### src/rtl/autoindex_sequencer_if.sv
// Memory bus for the operand-address sequencer.
// master = sequencer side, slave = memory side.
interface autoindex_sequencer_if;
    logic        mem_req;
    logic        mem_we;
    logic [15:0] mem_addr;
    logic [15:0] mem_wdata;
    logic [15:0] mem_rdata;
    logic        mem_ack;

    modport master (
        output mem_req, mem_we, mem_addr, mem_wdata,
        input  mem_rdata, mem_ack
    );

    modport slave (
        input  mem_req, mem_we, mem_addr, mem_wdata,
        output mem_rdata, mem_ack
    );
endinterface

### src/rtl/autoindex_sequencer.sv
// Effective-address sequencer: direct, indirect and
// post-increment autoindex operand resolution.
module autoindex_sequencer #(
    parameter int WAIT_MAX = 16
) (
    input  logic                         clk,
    input  logic                         nreset,
    input  logic                         start,
    input  logic [15:0]                  ir,
    input  logic [15:0]                  pc,
    autoindex_sequencer_if.master        mem,
    output logic                         busy,
    output logic                         done,
    output logic                         err,
    output logic [15:0]                  ea
);

    localparam int CW = $clog2(WAIT_MAX + 1);
    localparam logic [CW-1:0] CNT_LAST = CW'(WAIT_MAX - 1);

    typedef enum logic [1:0] {
        S_IDLE,
        S_RD,
        S_WR,
        S_DONE
    } state_e;

    state_e        state_q, state_d;
    logic          req_q, req_d;
    logic          we_q, we_d;
    logic [15:0]   addr_q, addr_d;
    logic [15:0]   wdata_q, wdata_d;
    logic [15:0]   ptr_q, ptr_d;
    logic          aidx_q, aidx_d;
    logic [CW-1:0] cnt_q, cnt_d;
    logic          busy_q, busy_d;
    logic          done_q, done_d;
    logic          err_q, err_d;
    logic [15:0]   ea_q, ea_d;

    logic [5:0]    page;
    logic [15:0]   oa;
    logic          aidx_in;
    logic          last_wait;

    assign page      = ir[10] ? 6'h00 : pc[15:10];
    assign oa        = {page, ir[9:0]};
    assign aidx_in   = ir[11] & ir[10] & (ir[9:8] == 2'b00) & ir[7];
    assign last_wait = (cnt_q == CNT_LAST);

    // Next-state and next-output computation for the sequencer
    always_comb begin
        state_d = state_q;
        req_d   = req_q;
        we_d    = we_q;
        addr_d  = addr_q;
        wdata_d = wdata_q;
        ptr_d   = ptr_q;
        aidx_d  = aidx_q;
        cnt_d   = cnt_q;
        ea_d    = ea_q;
        done_d  = 1'b0;
        err_d   = 1'b0;
        unique case (state_q)
            S_IDLE: begin
                if (start) begin
                    aidx_d = aidx_in;
                    if (!ir[11]) begin
                        state_d = S_DONE;
                        ea_d    = oa;
                        done_d  = 1'b1;
                    end else begin
                        state_d = S_RD;
                        req_d   = 1'b1;
                        we_d    = 1'b0;
                        addr_d  = oa;
                        cnt_d   = '0;
                    end
                end
            end
            S_RD, S_WR: begin
                if (mem.mem_ack) begin
                    cnt_d = '0;
                    if (state_q == S_RD && aidx_q) begin
                        state_d = S_WR;
                        ptr_d   = mem.mem_rdata;
                        we_d    = 1'b1;
                        wdata_d = mem.mem_rdata + 16'd1;
                    end else begin
                        state_d = S_DONE;
                        req_d   = 1'b0;
                        we_d    = 1'b0;
                        done_d  = 1'b1;
                        ea_d    = (state_q == S_RD) ? mem.mem_rdata : ptr_q;
                    end
                end else if (last_wait) begin
                    // memory never answered: abandon, no write
                    state_d = S_DONE;
                    req_d   = 1'b0;
                    we_d    = 1'b0;
                    cnt_d   = '0;
                    ea_d    = 16'h0000;
                    done_d  = 1'b1;
                    err_d   = 1'b1;
                end else begin
                    cnt_d = cnt_q + CW'(1);
                end
            end
            S_DONE: begin
                state_d = S_IDLE;
            end
            default: begin
                state_d = S_IDLE;
                req_d   = 1'b0;
                we_d    = 1'b0;
            end
        endcase
        busy_d = (state_d != S_IDLE);
    end

    // State and registered outputs; reset drops the bus request at once
    always_ff @(posedge clk or negedge nreset) begin
        if (!nreset) begin
            state_q <= S_IDLE;
            req_q   <= 1'b0;
            we_q    <= 1'b0;
            addr_q  <= 16'h0000;
            wdata_q <= 16'h0000;
            ptr_q   <= 16'h0000;
            aidx_q  <= 1'b0;
            cnt_q   <= '0;
            busy_q  <= 1'b0;
            done_q  <= 1'b0;
            err_q   <= 1'b0;
            ea_q    <= 16'h0000;
        end else begin
            state_q <= state_d;
            req_q   <= req_d;
            we_q    <= we_d;
            addr_q  <= addr_d;
            wdata_q <= wdata_d;
            ptr_q   <= ptr_d;
            aidx_q  <= aidx_d;
            cnt_q   <= cnt_d;
            busy_q  <= busy_d;
            done_q  <= done_d;
            err_q   <= err_d;
            ea_q    <= ea_d;
        end
    end

    assign mem.mem_req   = req_q;
    assign mem.mem_we    = we_q;
    assign mem.mem_addr  = addr_q;
    assign mem.mem_wdata = wdata_q;
    assign busy          = busy_q;
    assign done          = done_q;
    assign err           = err_q;
    assign ea            = ea_q;

endmodule

### src/flat_wrapper.sv
// flat-port wrapper written by rule: the top's interface ports become plain ports
module autoindex_sequencer_flat 
#(
    parameter int WAIT_MAX = 16
)
  (clk, nreset, start, ir, pc, busy, done, err, ea, mem_mem_req, mem_mem_we, mem_mem_addr, mem_mem_wdata, mem_mem_rdata, mem_mem_ack);
  autoindex_sequencer_if mem_i ();
  input  logic clk;
  input  logic nreset;
  input  logic start;
  input  logic [15:0] ir;
  input  logic [15:0] pc;
  output logic busy;
  output logic done;
  output logic err;
  output logic [15:0] ea;
  output wire logic [$bits(mem_i.mem_req)-1:0] mem_mem_req;
  output wire logic [$bits(mem_i.mem_we)-1:0] mem_mem_we;
  output wire logic [$bits(mem_i.mem_addr)-1:0] mem_mem_addr;
  output wire logic [$bits(mem_i.mem_wdata)-1:0] mem_mem_wdata;
  input wire logic [$bits(mem_i.mem_rdata)-1:0] mem_mem_rdata;
  input wire logic [$bits(mem_i.mem_ack)-1:0] mem_mem_ack;
  assign mem_mem_req = mem_i.mem_req;
  assign mem_mem_we = mem_i.mem_we;
  assign mem_mem_addr = mem_i.mem_addr;
  assign mem_mem_wdata = mem_i.mem_wdata;
  assign mem_i.mem_rdata = mem_mem_rdata;
  assign mem_i.mem_ack = mem_mem_ack;
  autoindex_sequencer #(.WAIT_MAX(WAIT_MAX)) u_core (.clk(clk), .nreset(nreset), .start(start), .ir(ir), .pc(pc), .mem(mem_i), .busy(busy), .done(done), .err(err), .ea(ea));
endmodule
### config.mk
export PLATFORM = ihp-sg13g2
export DESIGN_NAME = autoindex_sequencer_flat
export DESIGN_NICKNAME = d
export VERILOG_FILES = /design/src/rtl/autoindex_sequencer_if.sv /design/src/rtl/autoindex_sequencer.sv /design/src/flat_wrapper.sv
export SDC_FILE = /design/constraint.sdc
export NUM_CORES = 1
export LEC_CHECK = 0
export ABC_AREA = 1
export CORE_MARGIN = 17
export CORE_UTILIZATION = 35
export DETAILED_ROUTE_END_ITERATION = 8
export DONT_BUFFER_PORTS = 1
export MAX_ROUTING_LAYER = Metal4
export SLEW_MARGIN = 20
export SYNTH_ARGS = -nofsm -noshare
export SYNTH_HDL_FRONTEND = slang
export SYNTH_SLANG_ARGS = --single-unit
### constraint.sdc
create_clock -name clk -period 1.9 [get_ports clk]
set_clock_uncertainty 0.2 [all_clocks]
set_input_delay 0.095 -clock clk [delete_from_list [all_inputs] [get_ports clk]]
set_output_delay 0.095 -clock clk [all_outputs]
set_load 0.03 [all_outputs]
==> results of run 1 <==
-- cell usage in the layout, fill, tap and decap left out, drive strengths merged --
master,netlist,final
nand4,2,2
a21o,2,2
nor3,8,8
dfrbpq,77,77
xnor2,2,2
and2,1,1
nor2b,7,7
o21ai,35,35
inv,45,48
a22oi,17,17
a21oi,40,40
nand3b,1,1
nor2,49,49
nand2,44,44
nand3,18,18
buf,17,53
mux2,16,16
dlygate4sd3,0,47
nand2b,3,3
-- metrics by stage --
stage,power (W),hold WS (ns)
2_1_floorplan,0.004828,-0.02332
3_3_place_gp,0.005259,-0.01678
3_5_place_dp,0.005324,-0.01697
4_1_cts,0.006563,-0.3072
5_1_grt,0.006928,0.06005
6_report,0.006546,0.06598
-- layout make-up --
class / count / area, sq um / area share (%)
inverter: 45 / 246.8 / 3.154
clock inverter: 3 / 16.33 / 0.2087
sequential: 77 / 3772 / 48.21
multi-input combinational: 245 / 2284 / 29.20
clock buffer: 17 / 391.9 / 5.009
timing repair buffer: 83 / 1112 / 14.22
-- state kept, by name, indices dropped and copies added (netlist names) --
register	cells
u_core.aidx_q	1
u_core.busy	1
u_core.cnt_q	5
u_core.done	1
u_core.ea	16
u_core.err	1
u_core.mem.mem_addr	16
u_core.mem.mem_req	1
u_core.mem.mem_wdata	16
u_core.mem.mem_we	1
u_core.ptr_q	16
u_core.state_q	2
-- Yosys cell counts, types with 2 or more instances --
cell / n / area (sq um)
xnor2_1: 2 / 29.03
nand2_1: 43 / 312.1
nor3_1: 5 / 45.36
nor2b_1: 7 / 63.50
nand3_1: 18 / 163.3
nand2b_1: 3 / 27.22
buf_2: 4 / 36.29
nand4_1: 2 / 21.77
mux2_1: 16 / 290.3
dfrbpq_1: 77 / 3772
a22oi_1: 17 / 184.4
nor2_1: 49 / 355.6
a21oi_1: 40 / 362.9
inv_1: 44 / 239.5
buf_1: 13 / 94.35
nor3_2: 3 / 48.99
a21o_1: 2 / 25.40
o21ai_1: 35 / 317.5
-- repair_timing --
| action | CTS | global route |
|---|---|---|
| hold endpoints to repair | 153 | 77 |
| hold buffers | 46 | 2 |
| setup endpoints to repair | 0 | 6 |
| setup buffers | 0 | 0 |
| gates resized for setup | 0 | 4 |
-- worst max-delay path, cell delays in order --
cell and delay (ns):
dlygate4sd3_1 0.42, nand2_2 0.09, nor3_2 0.16, nand4_1 0.23, nor3_2 0.15, nand3_1 0.19, nor3_2 0.18, nand3_1 0.14
nand2b_1 0.07, nand3_1 0.06
-- logic make-up after synthesis --
logic type                Yosys count  synth area share, %
AOI/OAI and AO/OA                  94                13.85
xor gates and xnor gates            2               0.4515
buffers and inverters              62                5.870
DFF                                77                58.67
muxes                              16                4.515
and+or+nand+nor                   133                16.65
-- per-layer routing --
metal   vias up  routed length, um  part of all wire (%)
Metal1     1513                  -                     -
Metal2     1313               6559                    49
Metal3       34               6705                    50
Metal4        0                199                   1.5
Metal5        -                  0                     0
-- power by group through the flow --
stage / sequential [W] / clock [W] / combinational (W)
2_1_floorplan: 0.00392 / 0 / 0.000903
3_3_place_gp: 0.00407 / 0 / 0.00119
3_5_place_dp: 0.00408 / 0 / 0.00124
4_1_cts: 0.00406 / 0.00109 / 0.00141
5_1_grt: 0.00412 / 0.00116 / 0.00165
6_report: 0.00403 / 0.00106 / 0.00145
-- final timing paths --
check | startpoint | to | cells after the start
worst max-delay path | mem_mem_rdata[0] | u_core.mem.mem_wdata[15] | 10
worst min-delay path | u_core.cnt_q[4] | u_core.cnt_q[4] | 2
worst max register to register | u_core.state_q[0] | u_core.mem.mem_addr[6] | 5
worst min register to register | u_core.cnt_q[4] | u_core.cnt_q[4] | 2
max in group asynchronous | nreset | u_core.ea[5] | 2
min in group asynchronous | nreset | u_core.ptr_q[0] | 2
==> run metrics, run 1 <==
total gr overflow 0; Leakage Power 677.2 nW; gpl congestion 0.6238; Well Taps 0; crit path setup slack, layout 0.1328 ns; Crit path arrival time 1.78 ns; setup slack, reg-to-reg 0.16 ns; final core utilization 43.84%; Die H 169.5 um; Inst Count DP 402; final cell count without fillers 470; antenna-violating nets left 0; DRC 0; flops & latches, synth 77; final HPWL from detailed placement 9805 um; vias in the first global route 3085; sequential share of power 61.6%; Port Buf Inserts 0; fillers 1059; final setup vio count 0; Vias 2860; fraction of layout cells with a size suffix above 1 6.383%; Clock transition at path regs 0.03 ns; Switching Fraction 30.56%; count of cell types in the netlist 22; fin crit share 93.01%; clock root cell buf_4; Vias per Instance 6.085; average wire per standard cell 28.65 um; initial antenna violation count 0; TritonCTS clock tree done; MaxCap Viol Count 0; Achievable Freq 565.9 MHz; CTS sink cnt 77; cell area power density 836.7 mW/mm^2; effective utilization at floorplan 36.03%; most used routing layer Metal2; final count of hold timing violations 0; internal power 0.004545 W; Net Switching 0.002000 W; worst slew pin tran 0.5131 ns; Metal3 Usage GRT 11.41%; first-pass GRT wire length 21150 um; Synth Warn # 1; fin crit period 1.767 ns; Die ar. 0.02875 sq mm; TritonCTS buffer count 17; Metal2 Track Usage GR 15.49%; DR pass1 iterations 4; GR Util Metal4 0%; RSZ-0062 raised after global routing no; antenna cells 0; DP Worst Slack 0.1586 ns; placed cell area 0.006594 sq mm; Die Wd 169.5 um; Clock Latency Late Sink 0.34 ns; Most used DFF post-synth dfrbpq_1; Slew HR 79.54%; # IOs 105; power share of the combinational group 22.1%; Tightest Hold Check Type flop to flop; clock tree buffer depth 2; status finished with violations; CTS H-tree depth 4; crit start category primary input; cell area after synthesis 0.006430 sq mm; Core ar. 0.01784 sq mm; post-synth net total 436; Final Max Tran Viols 0; CP Class primary input to flop; WP data required 1.91 ns; violated checks max-fanout violations; area growth from synthesis to layout 21.67%; max-fanout violation count 2; Max VDD drop 11.84 mV; Total Routed Length 13460 um; Synth Instances 384; CP max FO 5; crit path capture type flop; largest net degree at the start of global routing 78; initial drt markers 161; nets@finish 521; Rows 35; post-route design area 0.007824 sq mm; setup TNS 0 ns; Total Routing Usage GR 9.189%; clock power share 16.3%; Syn Area/Cell 16.75 sq um; sequential-to-total area share from yosys stat 58.67%
Power figures use the tool's default switching activity.
==> inputs of run 2 (changes only) <==
- CORE_ASPECT_RATIO: unset -> 0.8
==> run 2 against run 1 <==
  * The run still ends with max-fanout violations unresolved
  * Critical path depth increased by 3
  * Flip-flop and latch count unchanged
  * Non-clock buffer count decreased by 1
  * Power increased by 11%
  * Core utilization increased by 2.3 points
  * Cell area increased by 4.5%
  * Worst setup slack got worse by 0.035 ns
  * Sequential power about the same
==> run metrics, run 2 (synthesized netlist as in run 1, its figures left out) <==
status finished with violations (unchanged); violated checks max-fanout violations (unchanged); fin crit period 1.802 ns (was 1.767 ns); fin crit share 94.86% (was 93.01%); vias in the first global route 3020 (was 3085); power share of the combinational group 19.9% (was 22.1%); Die ar. 0.02880 sq mm (was 0.02875 sq mm); MaxCap Viol Count 0 (unchanged); Clock Latency Late Sink 0.30 ns (was 0.34 ns); antenna cells 0 (unchanged); TritonCTS clock tree done (unchanged); clock power share 24.7% (was 16.3%); Vias per Instance 6.045 (was 6.085); commonest non-fill, non-tap cell in the layout dfrbpq_1 (unchanged); commonest non-fill, non-tap cells in the layout dfrbpq_1 (77), nor2_1 (48), inv_1 (47), dlygate4sd3_1 (47), nand2_1 (43) (unchanged); clock root cell buf_8 (was buf_4); CP Class primary input to flop (unchanged); DRC 0 (unchanged); CTS sink cnt 77 (unchanged); crit start category primary input (unchanged); Buf/Inv on CP 3 (was 1); cell area power density 891.4 mW/mm^2 (was 836.7 mW/mm^2); nets@finish 520 (was 521); WP data required 1.88 ns (was 1.91 ns); DR pass1 iterations 4 (unchanged); Switching Fraction 29.12% (was 30.56%); Max VDD drop 5.461 mV (was 11.84 mV); Achievable Freq 554.8 MHz (was 565.9 MHz); internal power 0.005165 W (was 0.004545 W); final hold slack 0.07232 ns (was 0.06598 ns); critical path's largest stage delay 0.42 ns (about the same); Slew HR 85.10% (was 79.54%); CTS H-tree depth 4 (unchanged); Tightest Hold Check Type flop to flop (unchanged); Well Taps 0 (unchanged); average wire per standard cell 28.69 um (was 28.65 um); worst slew pin tran 0.3737 ns (was 0.5131 ns); Core ar. 0.01772 sq mm (was 0.01784 sq mm); power consumption 0.007288 W (was 0.006546 W); most used routing layer Metal2 (unchanged); Inst Count DP 399 (was 402); Total Routing Usage GR 8.932% (was 9.189%); Leakage Power 659.7 nW (was 677.2 nW); CP max FO 5 (unchanged); Die Wd 185.5 um (was 169.5 um); Metal2 Track Usage GR 15.24% (was 15.49%); largest net degree at the start of global routing 78 (unchanged); fraction of layout cells with a size suffix above 1 6.610% (was 6.383%); Metal3 Usage GRT 10.99% (was 11.41%); TritonCTS buffer count 17 (unchanged); initial antenna violation count 0 (unchanged); CP cell instances dlygate4sd3_1, nand2_2, nor3_2, nand4_1, buf_2, nor3_2, nand3_1, nor3_2, buf_8, nand2_1, nand2_1, nand3_1, nand2_1 (was dlygate4sd3_1, nand2_2, nor3_2, nand4_1, nor3_2, nand3_1, nor3_2, nand3_1, nand2b_1, nand3_1); # IOs 105 (unchanged); sequential share of power 55.4% (was 61.6%); final setup vio count 0 (unchanged); Clock transition at path regs 0.03 ns (about the same); GR Util Metal4 0% (unchanged); effective utilization at floorplan 36.29% (was 36.03%); area growth from synthesis to layout 27.14% (was 21.67%); Port Buf Inserts 0 (unchanged); Rows 31 (was 35); final cell count without fillers 469 (was 470); Net Switching 0.002122 W (was 0.002000 W); total gr overflow 0 (unchanged); final HPWL from detailed placement 9705 um (was 9805 um); initial drt markers 115 (was 161); antenna-violating nets left 0 (unchanged); Final Max Tran Viols 0 (unchanged); final count of hold timing violations 0 (unchanged); Total Routed Length 13460 um (about the same); max-fanout violation count 2 (unchanged); CP max stage cell dlygate4sd3_1 (unchanged); first-pass GRT wire length 20620 um (was 21150 um); Die H 155.2 um (was 169.5 um); Vias 2835 (was 2860); clock tree buffer depth 2 (unchanged); cell family with the largest share of critical-path delay simple AND/OR/NAND/NOR gates (unchanged); gpl congestion 0.6822 (was 0.6238); crit path capture type flop (unchanged); Crit path arrival time 1.78 ns (about the same)
run 2: final cells by class:
cell class	count	area [sq um]
sequential	77	3772
timing repair buffer	82	1107
fill	1015	9542
clock buffer	17	749.3
multi-input combinational	245	2284
clock inverter	3	16.33
inverter	45	246.8
run 2: path summary, 6_finish.rpt:
check / from / to / slack [ns] / cells after the start
max reg2reg: u_core.state_q[0] / u_core.ptr_q[15] / 0.20 / 9
max: mem_mem_rdata[0] / u_core.mem.mem_wdata[14] / 0.1 / 13
max in group asynchronous: nreset / u_core.ea[0] / 1.14 / 2
min reg2reg: u_core.cnt_q[4] / u_core.cnt_q[4] / 0.07 / 2
min in group asynchronous: nreset / u_core.mem.mem_wdata[10] / 0.32 / 2
min: u_core.cnt_q[4] / u_core.cnt_q[4] / 0.07 / 2
run 2: what timing repair did:
action | CTS | global route
endpoints found under the setup margin | 0 | 10
resized for setup | 0 | 1
setup buffers | 0 | 2
hold buffers | 46 | 2
endpoints found under the hold margin | 151 | 77
run 2: through the flow:
step	TNS (ns)	utilization, %	setup slack, ns	cell area [sq um]
after floorplan	0	-	0.4093	6430
after global placement	0	37.03	0.2018	6561
after detailed placement	0	37.03	0.1674	6561
after CTS	0	45.59	0.09497	8078
after global routing	-0.02297	46.14	-0.01481	8176
final	0	46.14	0.09771	8176
run 2: power groups by stage:
stage                     clock [W]  sequential, W  combinational [W]
after global placement            0        0.00407            0.00120
after detailed placement          0        0.00407            0.00125
after global routing        0.00190        0.00412            0.00163
after CTS                   0.00182        0.00407            0.00142
after floorplan                   0        0.00392           0.000903
final                       0.00180        0.00403            0.00145
run 2: routing by layer:
| layer | wire (um) | part of all wire (%) |
|---|---|---|
| Metal5 | 0 | 0 |
| Metal4 | 63 | 0.47 |
| Metal3 | 6161 | 46 |
| Metal2 | 7231 | 54 |
run 2: tightest hold or removal path, delay by kind of cell, from the launching register on:
family,cells,cell delay (ns)
AO/OA/AOI/OAI,1,0.03
flip-flops,1,0.18
buffers and inverters,1,0.04
==> inputs of run 3 (changes only) <==
- CORE_UTILIZATION: 35 -> 47
==> run 3 against run 2 <==
  * The flow still finishes with violations (max-fanout violations)
  * Core utilization grew 11 points
  * Combinational power shrank 9.7%
  * Clock-buffer cell count is the same
  * Clock power shrank 41%
  * Wire length shrank 4.2%
  * Critical path type unchanged
  * Largest cell class unchanged
==> run metrics, run 3 (synthesized netlist as in run 1, its figures left out) <==
status finished with violations (unchanged); violated checks max-fanout violations (unchanged); reg2reg path depth 12 (was 9); Vias 2871 (was 2835); max-fanout violation count 2 (unchanged); CP Class primary input to flop (unchanged); DRC 0 (unchanged); Die H 138.6 um (was 155.2 um); setup slack, reg-to-reg 0.21 ns (was 0.20 ns); RSZ-0062 raised after global routing no; worst hold stages 2 (unchanged); fin crit share 92.01% (was 94.86%); Total Routed Length 12890 um (was 13460 um); worst slew pin tran 0.1976 ns (was 0.3737 ns); initial antenna violation count 0 (unchanged); Crit path arrival time 1.77 ns (was 1.78 ns); Max VDD drop 7.430 mV (was 5.461 mV); final setup vio count 0 (unchanged); clock tree buffer depth 2 (unchanged); Vias per Instance 6.241 (was 6.045); antenna cells 0 (unchanged); Slew HR 92.12% (was 85.10%); area growth from synthesis to layout 18.76% (was 27.14%); commonest non-fill, non-tap cell in the layout dfrbpq_1 (unchanged); Rows 27 (was 31); fin crit period 1.748 ns (was 1.802 ns); nets@finish 511 (was 520); Metal3 Usage GRT 14.00% (was 10.99%); Buf/Inv on CP 2 (was 3); most used routing layer Metal2 (unchanged); final core utilization 57.52% (was 46.14%); power consumption 0.006400 W (was 0.007288 W); cell area power density 838.1 mW/mm^2 (was 891.4 mW/mm^2); FF-to-FF End u_core.ea[13] (was u_core.ptr_q[15]); initial drt markers 128 (was 115); gpl congestion 0.6494 (was 0.6822); Clock transition at path regs 0.03 ns (about the same); Achievable Freq 572.0 MHz (was 554.8 MHz); largest net degree at the start of global routing 78 (unchanged); MaxCap Viol Count 0 (unchanged); Total Routing Usage GR 10.81% (was 8.932%); CP max stage cell dlygate4sd3_1 (unchanged); cell family with the largest share of critical-path delay simple AND/OR/NAND/NOR gates (unchanged); TritonCTS buffer count 17 (unchanged); Die ar. 0.02284 sq mm (was 0.02880 sq mm); clock root cell buf_4 (was buf_8); WP data required 1.92 ns (was 1.88 ns); Hold Startpoint ir[2] (was u_core.cnt_q[4]); Final Max Tran Viols 0 (unchanged); final HPWL from detailed placement 9302 um (was 9705 um); critical path's largest stage delay 0.41 ns (was 0.42 ns); Metal2 Track Usage GR 17.36% (was 15.24%); Core ar. 0.01328 sq mm (was 0.01772 sq mm); Hold Path Sink u_core.mem.mem_addr[2] (was u_core.cnt_q[4]); fraction of layout cells with a size suffix above 1 5.217% (was 6.610%); crit path capture type flop (unchanged); crit start category primary input (unchanged); CP cell instances dlygate4sd3_1, nand2_2, nor3_2, nand4_1, buf_4, nor3_2, nand3_1, nor3_2, nand3_1, nand2b_1, nand3_1 (was dlygate4sd3_1, nand2_2, nor3_2, nand4_1, buf_2, nor3_2, nand3_1, nor3_2, buf_8, nand2_1, nand2_1, nand3_1, nand2_1); GR Util Metal4 0.2737% (was 0%); final count of hold timing violations 0 (unchanged); CP max FO 5 (unchanged); reg2reg start u_core.state_q[0] (unchanged); Tightest Hold Check Type primary input to flop (was flop to flop); commonest non-fill, non-tap cells in the layout dfrbpq_1 (77), nor2_1 (49), inv_1 (47), nand2_1 (43), a21oi_1 (40) (was dfrbpq_1 (77), nor2_1 (48), inv_1 (47), dlygate4sd3_1 (47), nand2_1 (43)); DR pass1 iterations 4 (unchanged); setup TNS 0 ns (unchanged); CTS H-tree depth 4 (unchanged); Clock Latency Late Sink 0.34 ns (was 0.30 ns); TritonCTS clock tree done (unchanged); effective utilization at floorplan 48.44% (was 36.29%); antenna-violating nets left 0 (unchanged); total gr overflow 0 (unchanged); vias in the first global route 2985 (was 3020); Die Wd 164.8 um (was 185.5 um); Well Taps 0 (unchanged); Leakage Power 403.1 nW (was 659.7 nW); first-pass GRT wire length 19790 um (was 20620 um); average wire per standard cell 28.01 um (was 28.69 um); CTS sink cnt 77 (unchanged); fillers 694 (was 1015); # IOs 105 (unchanged); Port Buf Inserts 0 (unchanged)
==> run 3: changes by cell type in the layout (fill, tap and decap cells not counted), sizes merged <==
cell,previous run,this run
dlygate4sd3,47,39
buf,52,51
==> run 3: routing by layer <==
| layer | up-vias | wire length, um |
|---|---|---|
| Metal1 | 1485 | - |
| Metal2 | 1349 | 6133 |
| Metal3 | 37 | 6499 |
| Metal4 | 0 | 252 |
| Metal5 | - | 0 |
==> run 3: worst max path at each step <==
stage	from	endpoint	slack [ns]	depth (start not counted)
4_1_cts	mem_mem_rdata[0]	u_core.mem.mem_wdata[15]	0.11	10
3_3_place_gp	mem_mem_rdata[3]	u_core.mem.mem_wdata[15]	0.27	9
3_5_place_dp	mem_mem_rdata[3]	u_core.mem.mem_wdata[15]	0.18	9
2_1_floorplan	u_core.state_q[0]	u_core.ea[12]	0.41	9
6_report	mem_mem_rdata[0]	u_core.mem.mem_wdata[15]	0.15	11
5_1_grt	u_core.state_q[0]	u_core.ea[13]	0.04	12
==> run 3: final cells by class <==
class,count,area [sq um],share of cell area (%)
inverter,45,246.8,3.231
timing repair buffer,73,929.0,12.16
multi-input combinational,245,2281,29.86
clock buffer,17,391.9,5.132
sequential,77,3772,49.39
clock inverter,3,16.33,0.2138
==> run 3: power by group <==
group	switching (W)	total, W	internal [W]
Combinational	0.000761	0.00131	0.000544
Clock	0.000424	0.00106	0.000640
Sequential	0.000794	0.00403	0.00324
Total	0.00198	0.00640	0.00442
==> run 3: per-stage QoR <==
step	std cells	hold slack [ns]	worst slack, ns	cell area, sq um
floorplan	384	-0.02332	0.4093	6430
global placement	399	-0.01650	0.2734	6532
detailed placement	399	-0.005069	0.1804	6532
CTS	457	-0.3304	0.1131	7561
global route	460	0.04709	0.03700	7637
finish	460	0.07099	0.1518	7637
==> run 3: what timing repair did <==
item,in CTS,in global routing
hold buffers,38,2
gates resized for setup,0,0
hold endpoints to repair,152,77
endpoints found under the setup margin,0,3
setup buffers,0,1
==> run 3: worst reg2reg max path, delay by kind of cell, from the launching register on <==
family / cells / stage delay (ns)
compound gates: 3 / 0.24
simple gates: 4 / 0.35
buf+inv: 5 / 0.56
flops: 1 / 0.20
